## config.mk

```make
export PLATFORM = ihp-sg13g2
export DESIGN_NAME = net_run_ctrl
export DESIGN_NICKNAME = d
export VERILOG_FILES = /design/src/rtl/net_pkg.sv /design/src/rtl/net_conv_check.sv /design/src/rtl/net_run_ctrl.sv
export SDC_FILE = /design/constraint.sdc
export NUM_CORES = 1
export LEC_CHECK = 0
export BUFFER_PORTS_ARGS = -buffer_cell sg13g2_buf_2
export CAP_MARGIN = 30
export CORE_MARGIN = 17
export CORE_UTILIZATION = 55
export DETAILED_ROUTE_END_ITERATION = 8
export GPL_TIMING_DRIVEN = 0
export PLACE_DENSITY = 0.74
export SETUP_SLACK_MARGIN = 0.5
export SYNTH_ARGS = -nofsm -noshare
export SYNTH_HDL_FRONTEND = slang
export SYNTH_SLANG_ARGS = --single-unit
```

## constraint.sdc

```tcl
create_clock -name clk -period 8.2 [get_ports clk]
set_input_delay 1.64 -clock clk [delete_from_list [all_inputs] [get_ports clk]]
set_output_delay 1.64 -clock clk [all_outputs]
set_load 0.01 [all_outputs]
```

## src/rtl/net_pkg.sv

```systemverilog
// Shared slot constants and run-supervisor state encoding for the network solver.
package net_pkg;
  localparam int N_DEF = 5;
  localparam int W_DEF = 16;
  localparam int FRAME_LEN = 21;
  localparam logic [6:0] SAMPLE_SLOT = 7'd2;
  localparam logic [6:0] STOP_SLOT = 7'd20;

  typedef enum logic [1:0] {
    IDLE = 2'd0,
    LOAD = 2'd1,
    RUN  = 2'd2,
    DONE = 2'd3
  } run_state_t;
endpackage

```

## src/rtl/net_conv_check.sv

```systemverilog
// Per-iteration convergence test: holds the previous state snapshot and compares
// every element against it within a tolerance.
module net_conv_check
  import net_pkg::*;
#(
  parameter int           N   = N_DEF,
  parameter int           W   = W_DEF,
  parameter logic [W-1:0] TOL = W'(4)
) (
  input  logic           clk,
  input  logic           reset,
  input  logic           i_clear,
  input  logic           i_sample,
  input  logic [N*W-1:0] i_x,
  output logic           o_first,
  output logic           o_all_within
);
  logic [N*W-1:0] r_x_prev;
  logic           r_first;
  logic [N-1:0]   w_pass;

  // One extra bit keeps a full-scale swing from wrapping into a small difference.
  for (genvar k = 0; k < N; k++) begin : g_elem
    logic [W:0] w_diff;
    logic [W:0] w_abs;
    assign w_diff = {i_x[k*W+W-1], i_x[k*W +: W]}
                  - {r_x_prev[k*W+W-1], r_x_prev[k*W +: W]};
    assign w_abs = w_diff[W] ? -w_diff : w_diff;
    assign w_pass[k] = (w_abs <= {1'b0, TOL});
  end

  assign o_first = r_first;
  assign o_all_within = i_sample & ~r_first & (&w_pass);

  always_ff @(posedge clk) begin
    if (!reset) begin
      r_x_prev <= '0;
      r_first  <= 1'b1;
    end else if (i_clear) begin
      r_first <= 1'b1;
    end else if (i_sample) begin
      r_x_prev <= i_x;
      r_first  <= 1'b0;
    end
  end
endmodule

```

## src/rtl/net_run_ctrl.sv

```systemverilog
// Run supervisor for the network state controller: load pulse, per-iteration
// sampling, and frame-aligned stop on convergence, timeout or abort.
module net_run_ctrl
  import net_pkg::*;
#(
  parameter int           N        = N_DEF,
  parameter int           W        = W_DEF,
  parameter logic [W-1:0] TOL      = W'(4),
  parameter int           CONV_CNT = 8,
  parameter int           MAX_ITER = 1000
) (
  input  logic           clk,
  input  logic           reset,
  input  logic           start,
  input  logic           abort,
  input  logic [N*W-1:0] x_in,
  input  logic [6:0]     addder_in,
  output logic           en_out,
  output logic           init_load,
  output logic           busy,
  output logic           done,
  output logic           converged,
  output logic           timeout,
  output logic [15:0]    iter_cnt
);
  localparam logic [7:0]  CONV_TGT = 8'(CONV_CNT);
  localparam logic [15:0] ITER_TGT = 16'(MAX_ITER);

  run_state_t  r_state;
  logic [7:0]  r_stable;
  logic        r_stop_pend;
  logic        r_conv_flag;
  logic        r_to_flag;
  logic        w_sample;
  logic        w_clear;
  logic        w_first;
  logic        w_within;
  logic [15:0] w_iter_nxt;
  logic [7:0]  w_stable_nxt;

  assign w_sample   = (r_state == RUN) && (addder_in == SAMPLE_SLOT);
  assign w_clear    = start && ((r_state == IDLE) || (r_state == DONE));
  assign w_iter_nxt = (iter_cnt == 16'hFFFF) ? iter_cnt : iter_cnt + 16'd1;

  always_comb begin
    w_stable_nxt = r_stable;
    if (!w_first) begin
      if (w_within) w_stable_nxt = (r_stable == 8'hFF) ? r_stable : r_stable + 8'd1;
      else          w_stable_nxt = 8'd0;
    end
  end

  net_conv_check #(.N(N), .W(W), .TOL(TOL)) u_conv (
    .clk          (clk),
    .reset        (reset),
    .i_clear      (w_clear),
    .i_sample     (w_sample),
    .i_x          (x_in),
    .o_first      (w_first),
    .o_all_within (w_within)
  );

  always_ff @(posedge clk) begin
    if (!reset) begin
      r_state     <= IDLE;
      en_out      <= 1'b1;
      init_load   <= 1'b0;
      busy        <= 1'b0;
      done        <= 1'b0;
      converged   <= 1'b0;
      timeout     <= 1'b0;
      iter_cnt    <= 16'd0;
      r_stable    <= 8'd0;
      r_stop_pend <= 1'b0;
      r_conv_flag <= 1'b0;
      r_to_flag   <= 1'b0;
    end else begin
      init_load <= 1'b0;
      case (r_state)
        IDLE, DONE: begin
          if (start) begin
            r_state     <= LOAD;
            init_load   <= 1'b1;
            busy        <= 1'b1;
            done        <= 1'b0;
            converged   <= 1'b0;
            timeout     <= 1'b0;
            iter_cnt    <= 16'd0;
            r_stable    <= 8'd0;
            r_stop_pend <= 1'b0;
            r_conv_flag <= 1'b0;
            r_to_flag   <= 1'b0;
          end
        end
        LOAD: begin
          if (abort) begin
            r_state <= DONE;
            busy    <= 1'b0;
            done    <= 1'b1;
          end else begin
            r_state <= RUN;
            en_out  <= 1'b0;
          end
        end
        RUN: begin
          // Only the first stop reason is latched; convergence outranks timeout.
          if (w_sample) begin
            iter_cnt <= w_iter_nxt;
            r_stable <= w_stable_nxt;
            if (!r_conv_flag && !r_to_flag) begin
              if (w_stable_nxt >= CONV_TGT) begin
                r_conv_flag <= 1'b1;
                r_stop_pend <= 1'b1;
              end else if (w_iter_nxt >= ITER_TGT) begin
                r_to_flag   <= 1'b1;
                r_stop_pend <= 1'b1;
              end
            end
          end
          if (abort) r_stop_pend <= 1'b1;
          if (r_stop_pend && (addder_in == STOP_SLOT)) begin
            r_state   <= DONE;
            en_out    <= 1'b1;
            busy      <= 1'b0;
            done      <= 1'b1;
            converged <= r_conv_flag;
            timeout   <= r_to_flag;
          end
        end
        default: r_state <= IDLE;
      endcase
    end
  end
endmodule

```

Word-level counts from Yosys, hierarchy flattened. Index checks and enable logic that the tools add are counted.

Bits in registers: 116. Output and inout bits: 22.

Reduce and logical (&&, ||, !) cells: 23. Equality and inequality tests: 19. Muxes and demuxes: 48. Add/sub/neg operators: 12. Bitwise logic cells: 5. $lt $le $gt $ge: 7.

Operators with widths (number): 17-bit by 3-bit less-or-equal comparator with 1-bit output (second input constant) (5); 17-bit two-way mux (5); 17-bit negator (5); 16-bit by 16-bit subtractor with 17-bit output (5); 16-bit two-way mux (3); 8-bit two-way mux (5); 16-bit case mux with 2 select lines (1); 1-bit two-way mux (22); 16-bit by 1-bit adder with 16-bit output (second input constant) (1); 16-bit equality test (second input constant) (1); 16-bit by 10-bit greater-or-equal comparator with 1-bit output (second input constant) (1); 8-bit case mux with 2 select lines (1); 5-bit AND reduction (3); 1-bit case mux with 2 select lines (6); 3-bit AND reduction (4); 2-bit by 1-bit != test with 1-bit output (second input constant) (5); 8-bit by 1-bit adder with 8-bit output (second input constant) (1); 8-bit equality test (second input constant) (1); 8-bit by 4-bit greater-or-equal comparator with 1-bit output (second input constant) (1); 2-bit != test (second input constant) (4); 7-bit by 2-bit equality test with 1-bit output (second input constant) (1); 7-bit by 5-bit equality test with 1-bit output (second input constant) (1); 3-bit by 2-bit != test with 1-bit output (second input constant) (2); 1-bit case mux with 3 select lines (2); other kinds (15) (28).

Depth between registers and ports, before layout.
Depth after elaboration: 14. Gate-level depth with buffers: 24.

Cells and area by module. A second synthesis with hierarchy kept.

Cell total of the unflattened synthesis: 2136. Area total of the unflattened synthesis: 26148.0 µm².

Modules (own cells, without submodules): net_conv_check (cells each 1867, area an instance 22268.9 µm², sequential area each 3968.1 µm², times used 1); net_run_ctrl (cells each 269, area an instance 3879.0 µm², sequential area each 1714.6 µm², times used 1).

Least setup slack after synthesis. OpenSTA, ideal clock, no wires.

Path kind: in2reg. From: input port x_in[54]. To: register r_stable[5]. Library setup time: 130 ps. Cell stages on the path: 21. Required time: 8070 ps. Setup slack: 3980 ps. Arrival: 4090 ps. Path through: buf_2 xor2_1 buf_4 nor4_1 nand3_1 o21ai_1 a21o_1 buf_1 mux2_1 or3_1 buf_1 and3_1 nor3_1 and4_1 nand4_1 or4_1 buf_4 nor3_2 buf_8 a221oi_1 o21ai_1.

Longest elaborated chain between the ends: 10.

RTL lines: start: declaration (line net_run_ctrl.sv:16) `input logic [N*W-1:0] x_in,`; 16-bit by 16-bit subtractor with 17-bit output * (line net_conv_check.sv:27) `- {r_x_prev[k*W+W-1], r_x_prev[k*W +: W]};`; 17-bit negator (line net_conv_check.sv:28) `assign w_abs = w_diff[W] ? -w_diff : w_diff;`; 17-bit two-way mux * (line net_conv_check.sv:28); 17-bit by 3-bit less-or-equal comparator with 1-bit output * (line net_conv_check.sv:29) `assign w_pass[k] = (w_abs <= {1'b0, TOL});`; 5-bit AND reduction * (line net_conv_check.sv:33) `assign o_all_within = i_sample & ~r_first & (&w_pass);`; 1-bit AND * (line net_conv_check.sv:33); 8-bit two-way mux * (line net_run_ctrl.sv:48) `if (w_within) w_stable_nxt = (r_stable == 8'hFF) ? r_stable : r_stable + 8'd1;`; 8-bit two-way mux * (line net_run_ctrl.sv:47) `if (!w_first) begin`; 8-bit two-way mux * (line net_run_ctrl.sv:107) `if (w_sample) begin`; 8-bit case mux with 2 select lines * (line net_run_ctrl.sv:79) `case (r_state)`; end signal: assignment (line net_run_ctrl.sv:109) `r_stable <= w_stable_nxt;`; end: declaration (line net_run_ctrl.sv:30) `logic [7:0] r_stable;`.

Mark *: on every way between the ends. The rest lies on a longest branch, timed or not. The select of a mux whose other input is x is not followed. A chain may end at the register's enable or synchronous reset.

Worst setup path after layout.
From: input port x_in[66]. To: register r_stable[6].

Same word-level chain as after synthesis.

==> metrics.txt <==
# TYPE chip_impl_metric gauge
chip_impl_info{name="outcome",value="finished with violations"} 1
chip_impl_info{name="violations",value="max-fanout violations"} 1
chip_impl_info{name="layout_common_cells",value="buf_1, nand2_1, a21oi_1, o21ai_1, nor2_1"} 1
chip_impl_metric{name="std_cell_rows",unit=""} 56
chip_impl_metric{name="placed_area",unit="um^2"} 27400
chip_impl_info{name="critical_path.endpoint_type",value="flip-flop"} 1
chip_impl_metric{name="slew_headroom",unit="%"} 81.8
chip_impl_metric{name="antenna_cells",unit=""} 0
chip_impl_metric{name="syn_area",unit="um^2"} 25500
chip_impl_metric{name="synth_mux_area_share",unit="%"} 2.13
chip_impl_metric{name="tap_cells",unit=""} 0
chip_impl_metric{name="regToRegSetupSlack",unit="ns"} 4.49
chip_impl_metric{name="finalHoldViolations",unit=""} 0
chip_impl_metric{name="cts.hold.buffers_added",unit=""} 0
chip_impl_metric{name="synth.ff_latch_count",unit=""} 116
chip_impl_info{name="startpoint",value="x_in[66]"} 1
chip_impl_info{name="worstReg2RegEnd",value="r_stable[6]"} 1
chip_impl_metric{name="synth-warning-count",unit=""} 1
chip_impl_metric{name="min_path_cells",unit=""} 2
chip_impl_metric{name="cts.sinks",unit=""} 116
chip_impl_info{name="r2r-start",value="u_conv.r_x_prev[66]"} 1
chip_impl_metric{name="gr-usage-metal4",unit="%"} 0.230
chip_impl_info{name="main_combinational_cell_family_by_area_after_synthesis",value="simple AND/OR/NAND/NOR gates"} 1
chip_impl_metric{name="max_fanout_violation_count",unit=""} 1
chip_impl_metric{name="pwr_density_cell",unit="nW/um^2"} 63.3
chip_impl_metric{name="crit_required",unit="ns"} 8.43
chip_impl_info{name="layout.cells.most_common",value="buf_1"} 1
chip_impl_info{name="synthFlopType",value="dfrbpq_1"} 1
chip_impl_metric{name="vias",unit=""} 15916
chip_impl_metric{name="detailed_place_hpwl",unit="um"} 46200
chip_impl_metric{name="grt.overflow.total",unit=""} 0
chip_impl_metric{name="finalNetCount",unit=""} 2622
chip_impl_metric{name="post_synth_inst_count",unit=""} 2241
chip_impl_metric{name="clock_tree.buffer_depth",unit=""} 3
chip_impl_metric{name="clkSlewWorstSetupHoldPaths",unit="ns"} 0.02
chip_impl_metric{name="postRouteWirelength",unit="um"} 58000
chip_impl_metric{name="post_route_cells_drive_above_1_share",unit="%"} 8.62
chip_impl_info{name="gr-max-usage-layer",value="Metal2"} 1
chip_impl_info{name="cp_cell_sequence",value="buf_2 > nor2b_1 > buf_2 > buf_1 > or2_1 > o21ai_1 > nand3_1 > buf_4 > buf_1 > o21ai_1 > a221oi_1 > buf_1 > or4_1 > buf_1 > nor4_1 > nor4_1 > nor4_2 > nand4_1 > or4_1 > buf_4 > nor3_2 > buf_8 > nand3b_1 > a21oi_1"} 1
chip_impl_info{name="holdCritPathClass",value="reg -> reg"} 1
chip_impl_metric{name="drtAntennaViolNets",unit=""} 0
chip_impl_metric{name="initial_core_util",unit="%"} 56.1
chip_impl_metric{name="wire_per_inst",unit="um"} 22.8
chip_impl_metric{name="fp.coreArea",unit="um^2"} 45500
chip_impl_info{name="timing.setup.critical_path_class",value="in -> reg"} 1
chip_impl_info{name="hold_path_end",value="u_conv.r_x_prev[32]"} 1
chip_impl_metric{name="gp_congestion",unit=""} 0.498
chip_impl_metric{name="dr.first_iter.drc_count",unit=""} 1140
chip_impl_info{name="tritoncts",value="done"} 1
chip_impl_metric{name="global_route.usage.metal2",unit="%"} 30.6
chip_impl_metric{name="cts_buffers",unit=""} 49
chip_impl_metric{name="post_layout_utilization_of_the_core",unit="%"} 63.5
chip_impl_metric{name="finalInstanceArea",unit="um^2"} 28900
chip_impl_metric{name="setup_viol",unit=""} 0
chip_impl_metric{name="vias_per_cell",unit=""} 6.26
chip_impl_metric{name="clock_insertion_delay_at_the_later_pin_of_the_skew_report",unit="ns"} 0.37
chip_impl_metric{name="cts.repair_timing.setup_buffer_count",unit=""} 0
chip_impl_metric{name="static-leakage-power",unit="nW"} 1150
chip_impl_metric{name="yosys.area_share.simple",unit="%"} 38.4
chip_impl_metric{name="htree_num_levels",unit=""} 5
chip_impl_metric{name="vias_in_the_first_global_route",unit=""} 15294
chip_impl_metric{name="post_route_drc_violation_count",unit=""} 0
chip_impl_metric{name="grt_use_metal3",unit="%"} 19.2
chip_impl_info{name="min_from",value="u_conv.r_x_prev[32]"} 1
chip_impl_metric{name="die_height",unit="um"} 249
chip_impl_info{name="grt_setup_unrepaired",value="false"} 1
chip_impl_metric{name="synth_compound_gate_area_share",unit="%"} 20.8
chip_impl_metric{name="synthDistinctLibCells",unit=""} 34
chip_impl_metric{name="reg2reg_depth",unit=""} 25
chip_impl_metric{name="arrival",unit="ns"} 4.94
chip_impl_metric{name="postSynthAreaPerCell",unit="um^2"} 11.4
chip_impl_metric{name="maxCapViolations",unit=""} 0
chip_impl_metric{name="track_usage",unit="%"} 12.2
chip_impl_metric{name="chipWidth",unit="um"} 249
chip_impl_metric{name="tightestPinTransition",unit="ns"} 0.457
chip_impl_metric{name="path_max_fanout",unit=""} 8
chip_impl_info{name="cpMaxStageDelayCell",value="or4_1"} 1
chip_impl_metric{name="synth_sequential_area_ratio",unit="%"} 22.3
chip_impl_metric{name="setup_total_negative_slack",unit="ns"} 0
chip_impl_metric{name="fin_crit_sh",unit="%"} 57.4
chip_impl_metric{name="dr.pass1.iters",unit=""} 5
chip_impl_metric{name="slew_viol_final",unit=""} 0
chip_impl_metric{name="boundaryPins",unit=""} 113
chip_impl_metric{name="grt_first_pass_wirelength",unit="um"} 93300
chip_impl_metric{name="clock_skew",unit="ns"} 0.0118
chip_impl_metric{name="worst_ir_drop_vdd",unit="mV"} 4.21
chip_impl_info{name="clk_root_buffer_cell",value="buf_8"} 1
chip_impl_metric{name="max_clock_freq",unit="GHz"} 0.213
chip_impl_metric{name="post_cts.resized_instances",unit=""} 0
chip_impl_metric{name="antenna_found_initial",unit=""} 0
chip_impl_metric{name="die_area",unit="um^2"} 62200
chip_impl_metric{name="period_minus_slack",unit="ns"} 4.71
chip_impl_info{name="critical_path.startpoint_type",value="input port"} 1
chip_impl_metric{name="synth_xor_area_share",unit="%"} 4.21
chip_impl_metric{name="port_buffers",unit=""} 58
chip_impl_metric{name="grt_start_max_net_pins",unit=""} 17
chip_impl_info{name="critical-path-top-cell-by-count",value="buf_1"} 1
chip_impl_metric{name="area_growth",unit="%"} 13.4
chip_impl_metric{name="worst_path_largest_cell_delay",unit="ns"} 0.32
==> registers in the layout, indices dropped and copies added, names as in the netlist <==
name             cells
init_load            1
r_conv_flag          1
busy                 1
en_out               1
u_conv.o_first       1
converged            1
r_stop_pend          1
timeout              1
u_conv.r_x_prev     80
r_to_flag            1
r_stable             8
iter_cnt            16
done                 1
r_state              2
==> layer usage <==
layer | share of wire [%] | vias to the layer above | routed length (um)
Metal1 | - | 8162 | -
Metal2 | 51 | 7212 | 29600
Metal3 | 43 | 534 | 25200
Metal4 | 5.4 | 8 | 3140
Metal5 | 0.090 | - | 52
==> cells in the mapped netlist, types with 29 or more instances <==
library cell | count | area [um^2]
nor3_1 | 76 | 689
mux2_1 | 30 | 544
inv_1 | 86 | 468
nand4_1 | 44 | 479
nor2_1 | 145 | 1050
a21oi_1 | 195 | 1770
nand3_1 | 88 | 798
buf_1 | 226 | 1640
nor2b_1 | 96 | 871
or2_1 | 29 | 263
xnor2_1 | 47 | 682
nand2_1 | 285 | 2070
dfrbpq_1 | 116 | 5680
and2_1 | 71 | 644
o21ai_1 | 159 | 1440
a221oi_1 | 64 | 929
a22oi_1 | 45 | 488
nor4_1 | 55 | 599
nand2b_1 | 109 | 989
a21o_1 | 49 | 622
buf_2 | 81 | 735
==> report_power, final <==
part           total (W)  switching, W  internal, W
Combinational   0.000214      0.000131    0.0000833
Clock           0.000847      0.000264     0.000582
Sequential      0.000770   0.000000859     0.000769
Total            0.00183      0.000395      0.00143
==> logic make-up (layout without fill, tap and decap cells) <==
kind of cell / after synthesis / count (layout)
buffers and inverters: 411 / 596
AND/OR/NAND/NOR: 1094 / 1094
AO/OA/AOI/OAI: 515 / 515
XOR/XNOR: 74 / 74
multiplexers: 30 / 30
other: 1 / 116
flip-flops: 116 / 116
==> per-stage QoR <==
stage	worst slack, ns	total power (W)	instances	hold WS [ns]
global placement	3.41	0.000975	2414	0.283
floorplan	3.98	0.000933	2356	0.273
CTS	3.54	0.00183	2541	0.302
global route	3.31	0.00189	2541	0.322
finish	3.49	0.00183	2541	0.303
detailed placement	3.23	0.000985	2480	0.295
==> area by class of cell <==
cell class | instances | area [um^2]
clock buffer | 49 | 1500
timing repair buffer | 124 | 1010
fill | 2604 | 16600
tie | 116 | 842
multi-input combinational | 1713 | 16700
sequential | 116 | 5680
buffer | 325 | 2650
inverter | 86 | 468
clock inverter | 12 | 65.3
==> worst max-delay path: cells and delay by family <==
kind / cells / cell delay, ns
AOI/OAI and AO/OA: 4 / 0.44
buffers and inverters: 9 / 1.00
and+or+nand+nor: 11 / 1.84
==> worst max-delay path by stage <==
stage	end	cells past startpoint	slack, ns
after floorplan	r_stable[5]	21	3.98
after global placement	r_to_flag	20	3.41
after detailed placement	r_stable[3]	24	3.23
after CTS	r_stable[6]	24	3.54
after global routing	r_stable[6]	24	3.31
final	r_stable[6]	24	3.49
Power figures use the tool's default switching activity.
